--- src/rtl/aes_stream_loader.sv ---
// aes_stream_loader
//   Streaming wrapper around the combinational aes_main core.
//   Collects four 32-bit words into a 128-bit key or plaintext block. Drives the
//   core inputs and keeps them stable for SETTLE_CYCLES edges, because the core
//   is one long combinational path. It then captures the ciphertext and sends
//   it back out as four 32-bit words over a valid/ready handshake.
//
// Parameters
//   SETTLE_CYCLES  edges the core inputs are held before data_out is sampled (1..15)
//
// Ports
//   clk, rst_n                 clock, async active-low reset
//   in_valid/in_ready/in_data  32-bit word input stream
//   in_is_key                  1 = word belongs to key group, 0 = plaintext group
//   out_valid/out_ready        ciphertext word handshake
//   out_data/out_last          ciphertext word, last flag on the 4th word
//   err_nokey                  1-cycle pulse, plaintext block dropped (no key loaded)
//   core_data_in/core_key      to aes_main
//   core_data_out              from aes_main
//
// Word order is big-endian by word. Word 0 occupies [127:96].

// One 32-bit lane of the shadow (assembly) register.
module aes_stream_loader_lane #(
  parameter int WORD_W = 32
) (
  input  logic              clk,
  input  logic              rst_n,
  input  logic              we,
  input  logic [WORD_W-1:0] d,
  output logic [WORD_W-1:0] q
);
  always_ff @(posedge clk or negedge rst_n) begin
    if (!rst_n)  q <= '0;
    else if (we) q <= d;
  end
endmodule

module aes_stream_loader #(
  parameter int SETTLE_CYCLES = 2
) (
  input  logic         clk,
  input  logic         rst_n,
  input  logic         in_valid,
  output logic         in_ready,
  input  logic [31:0]  in_data,
  input  logic         in_is_key,
  output logic         out_valid,
  input  logic         out_ready,
  output logic [31:0]  out_data,
  output logic         out_last,
  output logic         err_nokey,
  output logic [127:0] core_data_in,
  output logic [127:0] core_key,
  input  logic [127:0] core_data_out
);

  localparam int          NUM_WORDS   = 4;
  localparam int          WORD_W      = 32;
  localparam logic [1:0]  LAST_IDX    = 2'(NUM_WORDS - 1);
  localparam logic [3:0]  SETTLE_INIT = 4'(SETTLE_CYCLES);

  typedef enum logic [1:0] {LOAD, SETTLE, SEND} state_t;

  state_t state;

  // Element NUM_WORDS-1 is word 0, i.e. bits [127:96].
  logic [NUM_WORDS-1:0][WORD_W-1:0] shadow;
  logic [NUM_WORDS-1:0][WORD_W-1:0] blk;
  logic [NUM_WORDS-1:0][WORD_W-1:0] result;
  logic [NUM_WORDS-1:0]             lane_we;

  logic [1:0] wcnt;        // words held in the partial group
  logic       grp_key;     // type of the partial group
  logic       key_loaded;
  logic [3:0] scnt;        // settle countdown
  logic [1:0] ocnt;        // index of the word currently on out_data
  logic [1:0] idx;         // slot the incoming word lands in
  logic [1:0] nxt;
  logic       take;

  // in_ready is only ever 1 in LOAD, so a transfer implies LOAD.
  assign take = in_valid & in_ready;

  // A word of the other group type restarts assembly at slot 0; the
  // partial group is silently discarded.
  assign idx = (wcnt != 2'd0 && grp_key != in_is_key) ? 2'd0 : wcnt;
  assign nxt = ocnt + 2'd1;

  // Full block as it will look once the 4th word is written.
  always_comb begin
    blk    = shadow;
    blk[0] = in_data;
  end

  for (genvar i = 0; i < NUM_WORDS; i++) begin : g_lane
    assign lane_we[i] = take && (idx == 2'(NUM_WORDS - 1 - i));
    aes_stream_loader_lane #(.WORD_W(WORD_W)) u_lane (
      .clk   (clk),
      .rst_n (rst_n),
      .we    (lane_we[i]),
      .d     (in_data),
      .q     (shadow[i])
    );
  end

  always_ff @(posedge clk or negedge rst_n) begin
    if (!rst_n) begin
      state        <= LOAD;
      in_ready     <= 1'b0;
      out_valid    <= 1'b0;
      out_last     <= 1'b0;
      out_data     <= '0;
      err_nokey    <= 1'b0;
      core_data_in <= '0;
      core_key     <= '0;
      result       <= '0;
      key_loaded   <= 1'b0;
      wcnt         <= '0;
      grp_key      <= 1'b0;
      scnt         <= '0;
      ocnt         <= '0;
    end else begin
      err_nokey <= 1'b0;
      case (state)
        LOAD: begin
          in_ready <= 1'b1;
          if (take) begin
            grp_key <= in_is_key;
            if (idx == LAST_IDX) begin
              wcnt <= '0;
              if (in_is_key) begin
                core_key   <= blk;
                key_loaded <= 1'b1;
              end else if (key_loaded) begin
                core_data_in <= blk;
                scnt         <= SETTLE_INIT;
                in_ready     <= 1'b0;
                state        <= SETTLE;
              end else begin
                err_nokey <= 1'b1;
              end
            end else begin
              wcnt <= idx + 2'd1;
            end
          end
        end

        // Core inputs are frozen here; data_out is sampled on the last edge.
        SETTLE: begin
          scnt <= scnt - 4'd1;
          if (scnt == 4'd1) begin
            result    <= core_data_out;
            out_data  <= core_data_out[127:96];
            out_valid <= 1'b1;
            out_last  <= 1'b0;
            ocnt      <= '0;
            state     <= SEND;
          end
        end

        // out_valid is always 1 in SEND, so out_ready alone completes a beat.
        SEND: begin
          if (out_ready) begin
            if (ocnt == LAST_IDX) begin
              out_valid <= 1'b0;
              out_last  <= 1'b0;
              in_ready  <= 1'b1;
              state     <= LOAD;
            end else begin
              ocnt     <= nxt;
              out_data <= result[LAST_IDX - nxt];
              out_last <= (nxt == LAST_IDX);
            end
          end
        end

        default: state <= LOAD;
      endcase
    end
  end

endmodule
--- config.mk ---
export PLATFORM = ihp-sg13g2
export DESIGN_NAME = aes_stream_loader
export DESIGN_NICKNAME = d
export VERILOG_FILES = /design/src/rtl/aes_stream_loader.sv
export SDC_FILE = /design/constraint.sdc
export NUM_CORES = 1
export LEC_CHECK = 0
export BUFFER_PORTS_ARGS = -buffer_cell sg13g2_buf_2
export CORE_MARGIN = 18
export CORE_UTILIZATION = 55
export CTS_CLUSTER_DIAMETER = 150
export DETAILED_ROUTE_END_ITERATION = 8
export PLACE_DENSITY = 0.9
export SYNTH_ARGS = -nofsm -noshare
export SYNTH_HDL_FRONTEND = slang
export SYNTH_HIERARCHICAL = 1
export SYNTH_SLANG_ARGS = --single-unit
export TNS_END_PERCENT = 1
--- constraint.sdc ---
create_clock -name clk -period 1.45 [get_ports clk]
set_input_delay 0.2175 -clock clk [delete_from_list [all_inputs] [get_ports clk]]
set_output_delay 0.2175 -clock clk [all_outputs]
set_load 0.01 [all_outputs]
==> flow_metrics.env, run 1 <==
export IMPL_final_common_cell="dfrbpq_1"
export IMPL_ant_nets=0
export IMPL_drc=0
export IMPL_min_path_type="in -> reg"
export IMPL_cts_buffers_inserted=83
export IMPL_synth_distinct_cells=27
export IMPL_power_switching_uw=13100
export IMPL_area_delta_synth_final_pct=27.7
export IMPL_die_y_um=305
export IMPL_finalMaxSlewViolations=0
export IMPL_path_cells="xnor2_1 > nand4_1 > buf_2 > buf_2 > or3_1 > buf_8 > buf_8 > buf_8 > mux2_1"
export IMPL_finClkSkew_ps=6.74
export IMPL_grt_usage_pct=13.6
export IMPL_endpoint_kind="register"
export IMPL_die_x_um=305
export IMPL_p_seq_share_pct=55.5
export IMPL_fin_util_pct=71.4
export IMPL_drt_pass1_iterations=5
export IMPL_final_cell_mix="527 x dfrbpq_1, 525 x buf_2, 475 x mux2_1, 155 x buf_1, 109 x dlygate4sd3_1"
export IMPL_p_sw_share_pct=22.6
export IMPL_initial_core_util_pct=55.9
export IMPL_setup_tns_ps=0
export IMPL_finalHoldViolCount=0
export IMPL_grt_pass1_wl_mm=142
export IMPL_taps=0
export IMPL_diodes=0
export IMPL_drv_fanout=1
export IMPL_drtIter0Drc=1357
export IMPL_dp_cells=1967
export IMPL_syn_avg_cell_area_um2=29.8
export IMPL_violations="max-fanout violations"
export IMPL_synthesis_nets=1495
export IMPL_die_area_mm2=0.0928
export IMPL_rows=70
export IMPL_power_frac_comb_pct=19.7
export IMPL_vdd_drop_max_uv=12600
export IMPL_cell_internal_pwr_uw=44700
export IMPL_period_needed_ps=1440
export IMPL_p_leak_uw=1.85
export IMPL_worst_setup_path_type="reg -> reg"
export IMPL_ys_warn_count=6
export IMPL_setup_slack_ps=13.0
export IMPL_status="complete, but fails checks"
export IMPL_syn_area_mm2=0.0397
export IMPL_hpwl_mm=66.9
export IMPL_critical_path_peak_fanout=7
export IMPL_max_freq_ghz=0.696
export IMPL_cp_start_kind="register"
export IMPL_postRouteWirelength_mm=103
export IMPL_crit_buf_inv=5
export IMPL_grt_max_degree=17
export IMPL_slowest_delay_ps=200
export IMPL_setup_viol=0
export IMPL_cts_root_buf="buf_8"
export IMPL_crit_family="buffers and inverters"
export IMPL_synthCells=1330
export IMPL_ys_flop_type="dfrbpq_1"
export IMPL_dp_slack_ps=-126
export IMPL_max_cap_violations=0
export IMPL_drive_gt1_share_pct=31.4
export IMPL_tightest_slew_ps=293
export IMPL_cp_slowest_cell="dfrbpq_2"
export IMPL_htreeDepth=4
export IMPL_routedWlPerCell_um=47.3
export IMPL_via_per_inst=7.22
export IMPL_cp_required_ps=1730
export IMPL_path_clk_slew_ps=30
export IMPL_relSlewSlack_pct=88.3
export IMPL_clock_latency_ps=410
export IMPL_synth_seq_cells=528
export IMPL_numClockSinks=528
export IMPL_cp_common_cell="buf_8"
export IMPL_port_buffers=456
export IMPL_power_density_mw_per_mm2=1140
export IMPL_grt_pass1_vias=16000
export IMPL_final_cells=2178
export IMPL_gp_congestion=0.609
export IMPL_nets=2331
export IMPL_io_pins=457
export IMPL_ys_seq_area_share_pct=65.2
export IMPL_finalCritPeriodShare_pct=99.1
export IMPL_worst_ep_arrival_time_ps=1720
export IMPL_clk_path_buf_depth=3
export IMPL_coreArea_mm2=0.0710
export IMPL_overflow=0
export IMPL_cts_tree="done"
export IMPL_antenna_found_initial=1
export IMPL_rsz0062_at_grt="true"
export IMPL_clkPwrFrac_pct=24.8
export IMPL_vias=15700
-- stage by stage --
stage / power [uW] / cell area, um^2 / hold slack (ps)
floorplan: 36900 / 39700 / 251
global placement: 41600 / 44300 / 285
detailed placement: 42200 / 44400 / 290
CTS: 56900 / 50400 / 0.956
global route: 59300 / 50700 / -3.80
finish: 57700 / 50700 / 34.0
-- routing by layer --
| layer | wire length, um | part of all wire, % | track usage [%] | vias up |
|---|---|---|---|---|
| Metal1 | - | - | - | 6944 |
| Metal2 | 52700 | 51 | 34.2 | 7911 |
| Metal3 | 43300 | 42 | 20.6 | 836 |
| Metal4 | 6550 | 6.4 | 0.881 | 38 |
| Metal5 | 349 | 0.34 | 0 | - |
-- power by group through the flow --
stage	clock network [uW]	registers, uW	logic, uW
2_1_floorplan	0	31100	5820
3_3_place_gp	0	31500	10100
3_5_place_dp	0	31700	10500
4_1_cts	14200	31800	11000
5_1_grt	14800	32500	12000
6_report	14300	32100	11400
-- area by class of cell --
| type | instances | area [um^2] |
|---|---|---|
| Sequential cell | 528 | 25900 |
| Timing Repair Buffer | 841 | 8690 |
| Inverter | 35 | 191 |
| Fill cell | 2379 | 20300 |
| Clock buffer | 97 | 4380 |
| Multi-Input combinational cell | 677 | 11500 |
-- synth_stat cells (3+ instances only) --
| library cell | instances | area share [%] |
|---|---|---|
| dfrbpq_1 | 528 | 65 |
| mux2_1 | 475 | 22 |
| a22oi_1 | 66 | 1.8 |
| nand2_1 | 41 | 0.75 |
| inv_1 | 35 | 0.48 |
| buf_16 | 34 | 3.9 |
| mux4_1 | 32 | 3.1 |
| buf_1 | 22 | 0.40 |
| buf_2 | 22 | 0.50 |
| buf_4 | 10 | 0.37 |
| o21ai_1 | 9 | 0.21 |
| nand2b_1 | 7 | 0.16 |
| nor2b_1 | 7 | 0.16 |
| mux2_2 | 6 | 0.30 |
| nor2_1 | 5 | 0.091 |
| and2_1 | 4 | 0.091 |
| nand3_1 | 4 | 0.091 |
| or2_1 | 4 | 0.091 |
| a21o_1 | 3 | 0.096 |
| a21oi_1 | 3 | 0.069 |
| nor4_1 | 3 | 0.082 |
-- sequential cells by signal, summed over array words and instances, names as in the netlist --
name and cells:
core_data_in 128, core_key 128, err_nokey 1, g_lane.u_lane/q 96
grp_key 1, in_ready 1, key_loaded 1, ocnt 2
out_data 32, out_last 1, out_valid 1, result 128
scnt 4, state 2, wcnt 2
-- cells by family after synthesis --
kind of cell	count (synthesis)	synth area share, %
buffers and inverters	125	5.76
and+or+nand+nor	80	1.67
AOI/OAI and AO/OA	81	2.18
xor gates and xnor gates	3	0.110
DFF	528	65.2
muxes	513	25.1
-- worst reg2reg max path: cells and delay by family, from the launching register on --
kind / cells / stage delay [ps]
multiplexers: 1 / 150
flip-flops: 1 / 200
XOR/XNOR: 1 / 110
AND/OR/NAND/NOR: 2 / 340
buffers and inverters: 5 / 500
-- final timing paths --
kind                                   start            end  slack [ps]  cells after the start
min in group asynchronous              rst_n   core_key[89]         260                      2
max in group asynchronous              rst_n  core_key[110]         690                      3
setup reg to reg                     grp_key    core_key[1]          10                      9
setup / recovery                     grp_key    core_key[1]          10                      9
hold reg to reg                  out_data[2]    out_data[2]         300                      2
hold / removal             core_data_out[12]     result[12]          30                      2
-- timing repair --
item / CTS / global route
endpoints found under the setup margin: 116 / 234
gates resized for setup: 6 / 17
setup buffers: 3 / 2
hold endpoints to repair: 101 / 11
pin swaps: 3 / 5
hold buffers: 98 / 11
No activity file was read; power rests on OpenSTA's default activity.
==> inputs of run 2 (changes only) <==
- RECOVER_POWER: default -> 25
==> flow_metrics.env, run 2 (synthesis results as in run 1) <==
export IMPL_dpl_cell_area_mm2=0.0444
export IMPL_vdd_drop_max_uv=12600
export IMPL_wl_metal2_mm=53.0
export IMPL_tightest_slew_ps=345
export IMPL_power_total_uw=57700
export IMPL_die_y_um=305
export IMPL_coreArea_mm2=0.0710
export IMPL_area_delta_synth_final_pct=27.4
export IMPL_drc=0
export IMPL_clock_latency_ps=410
export IMPL_cts_root_buf="buf_8"
export IMPL_final_area_mm2=0.0506
export IMPL_final_cell_mix="527 x dfrbpq_1, 504 x buf_2, 475 x mux2_1, 182 x buf_1, 109 x dlygate4sd3_1"
export IMPL_r2r_start="grp_key"
export IMPL_status="complete, but fails checks"
export IMPL_critical_path_peak_fanout=7
export IMPL_die_area_mm2=0.0928
export IMPL_rsz0062_at_grt="true"
export IMPL_final_common_cell="dfrbpq_1"
export IMPL_p_leak_uw=1.85
export IMPL_initial_core_util_pct=55.9
export IMPL_relSlewSlack_pct=86.2
export IMPL_io_pins=457
export IMPL_antenna_found_initial=1
export IMPL_finalCritPeriodShare_pct=99.3
export IMPL_regToRegEndpoint="core_key[1]"
export IMPL_cp_required_ps=1730
export IMPL_max_cap_violations=0
export IMPL_finClkSkew_ps=6.12
export IMPL_clk_path_buf_depth=3
export IMPL_top_regs="core_data_in: 128 flops, core_key: 128 flops, result: 128 flops"
export IMPL_vias=15700
export IMPL_cp_common_cell="buf_8"
export IMPL_overflow=0
export IMPL_drv_fanout=1
export IMPL_grt_usage_pct=13.6
export IMPL_drtIter0Drc=1364
export IMPL_drive_gt1_share_pct=30.2
export IMPL_postRouteWirelength_mm=103
export IMPL_grt_max_degree=17
export IMPL_worst_setup_path_type="reg -> reg"
export IMPL_path_clk_slew_ps=30
export IMPL_crit_end="core_key[1]"
export IMPL_die_x_um=305
export IMPL_rows=70
export IMPL_min_path_type="in -> reg"
export IMPL_cp_start_kind="register"
export IMPL_htreeDepth=4
export IMPL_diodes=0
export IMPL_cp_slowest_cell="dfrbpq_2"
export IMPL_routedWlPerCell_um=47.3
export IMPL_numClockSinks=528
export IMPL_grt_pass1_vias=16000
export IMPL_slowest_delay_ps=200
export IMPL_max_freq_ghz=0.695
export IMPL_metal4_length_mm=6.22
export IMPL_grt_pass1_wl_mm=142
export IMPL_dr_max_layer_used="Metal5"
export IMPL_port_buffers=456
export IMPL_period_needed_ps=1440
export IMPL_cts_tree="done"
export IMPL_dp_cells=1967
export IMPL_nets=2331
export IMPL_endpoint_kind="register"
export IMPL_finalHoldViolCount=0
export IMPL_hpwl_mm=66.9
export IMPL_route_metal3_wl_mm=43.6
export IMPL_rrSetupSlack_ps=10
export IMPL_drt_pass1_iterations=5
export IMPL_worst_ep_arrival_time_ps=1720
export IMPL_crit_start="grp_key"
export IMPL_via_per_inst=7.21
export IMPL_cts_buffers_inserted=83
export IMPL_fin_util_pct=71.2
export IMPL_final_cells=2178
export IMPL_power_density_mw_per_mm2=1140
export IMPL_hold_depth=2
export IMPL_finalMaxSlewViolations=0
export IMPL_gp_congestion=0.609
export IMPL_reg2reg_depth=9
export IMPL_violations="max-fanout violations"
export IMPL_setup_viol=0
export IMPL_path_cells="xnor2_1 > nand4_1 > buf_2 > buf_2 > or3_1 > buf_8 > buf_8 > buf_8 > mux2_1"
export IMPL_taps=0
export IMPL_ant_nets=0
## run 2: final cells by class
type                            count  area (um^2)
Clock buffer                       97         4380
Multi-Input combinational cell    677        11500
Fill cell                        2396        20400
Inverter                           35          191
Timing Repair Buffer              841         8580
Sequential cell                   528        25900
## run 2: worst max-delay path, delay by kind of cell, from the launching register on
kind	cells	cell delay [ps]
mux	1	150
buf+inv	5	480
xor+xnor	1	120
flops	1	200
simple gates	2	340
## run 2: worst min-delay path by stage
stage	start	to	slack [ps]
floorplan	key_loaded	err_nokey	250
global placement	out_data[10]	out_data[10]	280
detailed placement	out_data[26]	out_data[26]	290
CTS	core_data_out[126]	result[126]	1
global route	core_data_out[12]	result[12]	-4
finish	core_data_out[12]	result[12]	30
## run 2: routing by layer
metal,up-vias,track usage (%)
Metal3,788,20.6
Metal4,22,0.881
Metal2,7951,34.2
Metal5,-,0
Metal1,6945,-
## run 2: metrics by stage
| stage | worst slack, ps | hold slack, ps | setup TNS (ps) |
|---|---|---|---|
| 2_1_floorplan | 176 | 251 | 0 |
| 3_3_place_gp | -37.5 | 285 | -1200 |
| 3_5_place_dp | -126 | 290 | -12590 |
| 4_1_cts | 6.23 | 0.956 | 0 |
| 5_1_grt | -46.7 | -3.80 | -1440 |
| 6_report | 10.6 | 32.0 | 0 |
## run 2: repair_timing
| item | CTS | global route |
|---|---|---|
| setup buffers | 3 | 2 |
| pin swaps | 3 | 5 |
| gates resized for setup | 6 | 17 |
| endpoints found under the setup margin | 116 | 234 |
| hold buffers | 98 | 11 |
| endpoints found under the hold margin | 101 | 11 |
## run 2: power by group
group | internal (uW) | switching (uW)
Clock | 9650 | 4630
Sequential | 28700 | 3400
Combinational | 6350 | 5020
Total | 44700 | 13000
==> inputs of run 3 (changes only) <==
- RECOVER_POWER: 25 -> default
- SYNTH_HIERARCHICAL: 1 -> default
==> flow_metrics.env, run 3 <==
export IMPL_io_pins=457
export IMPL_drv_fanout=1
export IMPL_grt_pass1_wl_mm=139
export IMPL_relSlewSlack_pct=85.4
export IMPL_finalMaxSlewViolations=0
export IMPL_hpwl_mm=64.9
export IMPL_drc=0
export IMPL_yosysMostFrequentCell="dfrbpq_1"
export IMPL_die_y_um=302
export IMPL_setup_slack_ps=67.1
export IMPL_htreeDepth=4
export IMPL_rows=70
export IMPL_finClkSkew_ps=11.8
export IMPL_cp_required_ps=1730
export IMPL_initial_core_util_pct=55.5
export IMPL_area_delta_synth_final_pct=29.6
export IMPL_finalHoldViolCount=0
export IMPL_final_cell_mix="528 x dfrbpq_1, 505 x buf_2, 482 x mux2_1, 160 x buf_1, 120 x dlygate4sd3_1"
export IMPL_reg2reg_depth=7
export IMPL_worst_setup_path_type="reg -> reg"
export IMPL_path_cells="nand4_1 > nor3_2 > nand3_1 > buf_4 > buf_4 > buf_2 > mux2_1"
export IMPL_grt_usage_pct=13.3
export IMPL_drt_pass1_iterations=5
export IMPL_overflow=0
export IMPL_worst_ep_arrival_time_ps=1670
export IMPL_ys_seq_area_share_pct=66.2
export IMPL_synthesis_nets=1500
export IMPL_status="complete, but fails checks"
export IMPL_netlist_area_leader_share_pct=66.2
export IMPL_vdd_drop_max_uv=17400
export IMPL_regToRegEndpoint="core_data_in[119]"
export IMPL_ys_warn_count=1
export IMPL_critical_path_peak_fanout=8
export IMPL_clk_path_buf_depth=3
export IMPL_via_per_inst=6.99
export IMPL_hold_depth=2
export IMPL_taps=0
export IMPL_port_buffers=456
export IMPL_min_path_type="in -> reg"
export IMPL_cp_slowest_cell="dfrbpq_1"
export IMPL_drive_gt1_share_pct=30.1
export IMPL_fin_util_pct=71.9
export IMPL_nets=2326
export IMPL_setup_viol=0
export IMPL_synth_seq_cells=528
export IMPL_postRouteWirelength_mm=96.9
export IMPL_p_leak_uw=1.80
export IMPL_synth_distinct_cells=30
export IMPL_max_cap_violations=0
export IMPL_coreArea_mm2=0.0704
export IMPL_grt_max_degree=17
export IMPL_cts_tree="done"
export IMPL_ys_flop_type="dfrbpq_1"
export IMPL_drtIter0Drc=1098
export IMPL_period_needed_ps=1380
export IMPL_vias=15200
export IMPL_antenna_found_initial=0
export IMPL_die_area_mm2=0.0915
export IMPL_cts_buffers_inserted=83
export IMPL_rrSetupSlack_ps=70
export IMPL_routedWlPerCell_um=44.6
export IMPL_clock_latency_ps=410
export IMPL_diodes=0
export IMPL_syn_avg_cell_area_um2=29.2
export IMPL_synth_commonest_cells="528 x dfrbpq_1, 482 x mux2_1, 65 x a22oi_1"
export IMPL_power_density_mw_per_mm2=1150
export IMPL_final_common_cell="dfrbpq_1"
export IMPL_slowest_delay_ps=220
export IMPL_gp_congestion=0.628
export IMPL_hold_end="result[28]"
export IMPL_tightest_slew_ps=366
export IMPL_path_clk_slew_ps=20
export IMPL_ant_nets=0
export IMPL_finalCritPeriodShare_pct=95.4
export IMPL_numClockSinks=528
export IMPL_hp_start="core_data_out[28]"
export IMPL_max_freq_ghz=0.723
export IMPL_cts_root_buf="buf_8"
export IMPL_rsz0062_at_grt="true"
export IMPL_grt_pass1_vias=15600
export IMPL_dp_slack_ps=-52.4
export IMPL_cp_common_cell="buf_4"
export IMPL_synthCells=1335
export IMPL_synth_area_leaders="dfrbpq_1 66%, mux2_1 22%, mux4_1 3.1%"
export IMPL_syn_area_mm2=0.0390
export IMPL_endpoint_kind="register"
export IMPL_cp_start_kind="register"
export IMPL_violations="max-fanout violations"
export IMPL_r2r_start="wcnt[0]"
export IMPL_die_x_um=302
export IMPL_power_total_uw=58300
export IMPL_yosys_area_top_type="dfrbpq_1"
export IMPL_top_regs="core_data_in: 128 flops, core_key: 128 flops, result: 128 flops"
==> run 3: cell families (layout without fill, tap and decap cells) <==
| kind of cell | count (synthesis) | count (layout) | share of synthesized area [%] |
|---|---|---|---|
| xor+xnor | 1 | 1 | 0.0372 |
| flops | 528 | 528 | 66.2 |
| simple gates | 79 | 79 | 1.73 |
| compound gates | 85 | 85 | 2.30 |
| buf+inv | 128 | 966 | 4.16 |
| mux | 514 | 514 | 25.5 |
==> run 3: how the worst max path moves through the flow <==
| stage | startpoint | depth (start not counted) | slack, ps | endpoint |
|---|---|---|---|---|
| 4_1_cts | state[0] | 6 | 50 | out_data[24] |
| 3_5_place_dp | rst_n | 6 | -50 | result[26] |
| 6_report | wcnt[0] | 7 | 70 | core_data_in[119] |
| 5_1_grt | wcnt[0] | 7 | -20 | core_data_in[119] |
| 2_1_floorplan | in_is_key | 6 | 300 | g_lane[1].u_lane.q[0] |
| 3_3_place_gp | in_valid | 8 | 30 | core_data_in[87] |
==> run 3: per-stage QoR <==
step / hold WS, ps / instance area (um^2) / cells / TNS, ps
2_1_floorplan: 291 / 39000 / 1335 / 0
3_3_place_gp: 301 / 44200 / 1952 / 0
3_5_place_dp: 291 / 44200 / 1954 / -688
4_1_cts: 0.191 / 50200 / 2153 / 0
5_1_grt: 1.66 / 50600 / 2173 / -247
6_report: 33.0 / 50600 / 2173 / 0
==> run 3: worst max-delay path, delay by kind of cell, from the launching register on <==
kind | cells | cell delay (ps)
flip-flops | 1 | 220
buffers and inverters | 3 | 420
AND/OR/NAND/NOR | 3 | 460
multiplexers | 1 | 160
==> run 3: timing repair <==
action	CTS	global route
endpoints found under the hold margin	103	18
endpoints found under the setup margin	0	97
gates resized for setup	0	14
setup buffers	0	2
hold buffers	102	18
==> run 3: layout make-up <==
type                            count  area (um^2)
Sequential cell                   528        25900
Fill cell                        2379        19800
Multi-Input combinational cell    679        11600
Timing Repair Buffer              832         8590
Clock buffer                       97         4380
Inverter                           37          201
==> run 3: power by group <==
part	total (uW)	internal [uW]	switching, uW
sequential	32100	28600	3440
combinational	12000	6910	5050
clock	14300	9650	4620
total	58300	45200	13100
==> run 3: metal layers <==
layer	vias up	wire length [um]	global-route usage [%]
Metal5	-	10	0
Metal4	2	4690	0.774
Metal3	636	41600	20.2
Metal2	7613	50600	33.9
Metal1	6944	-	-
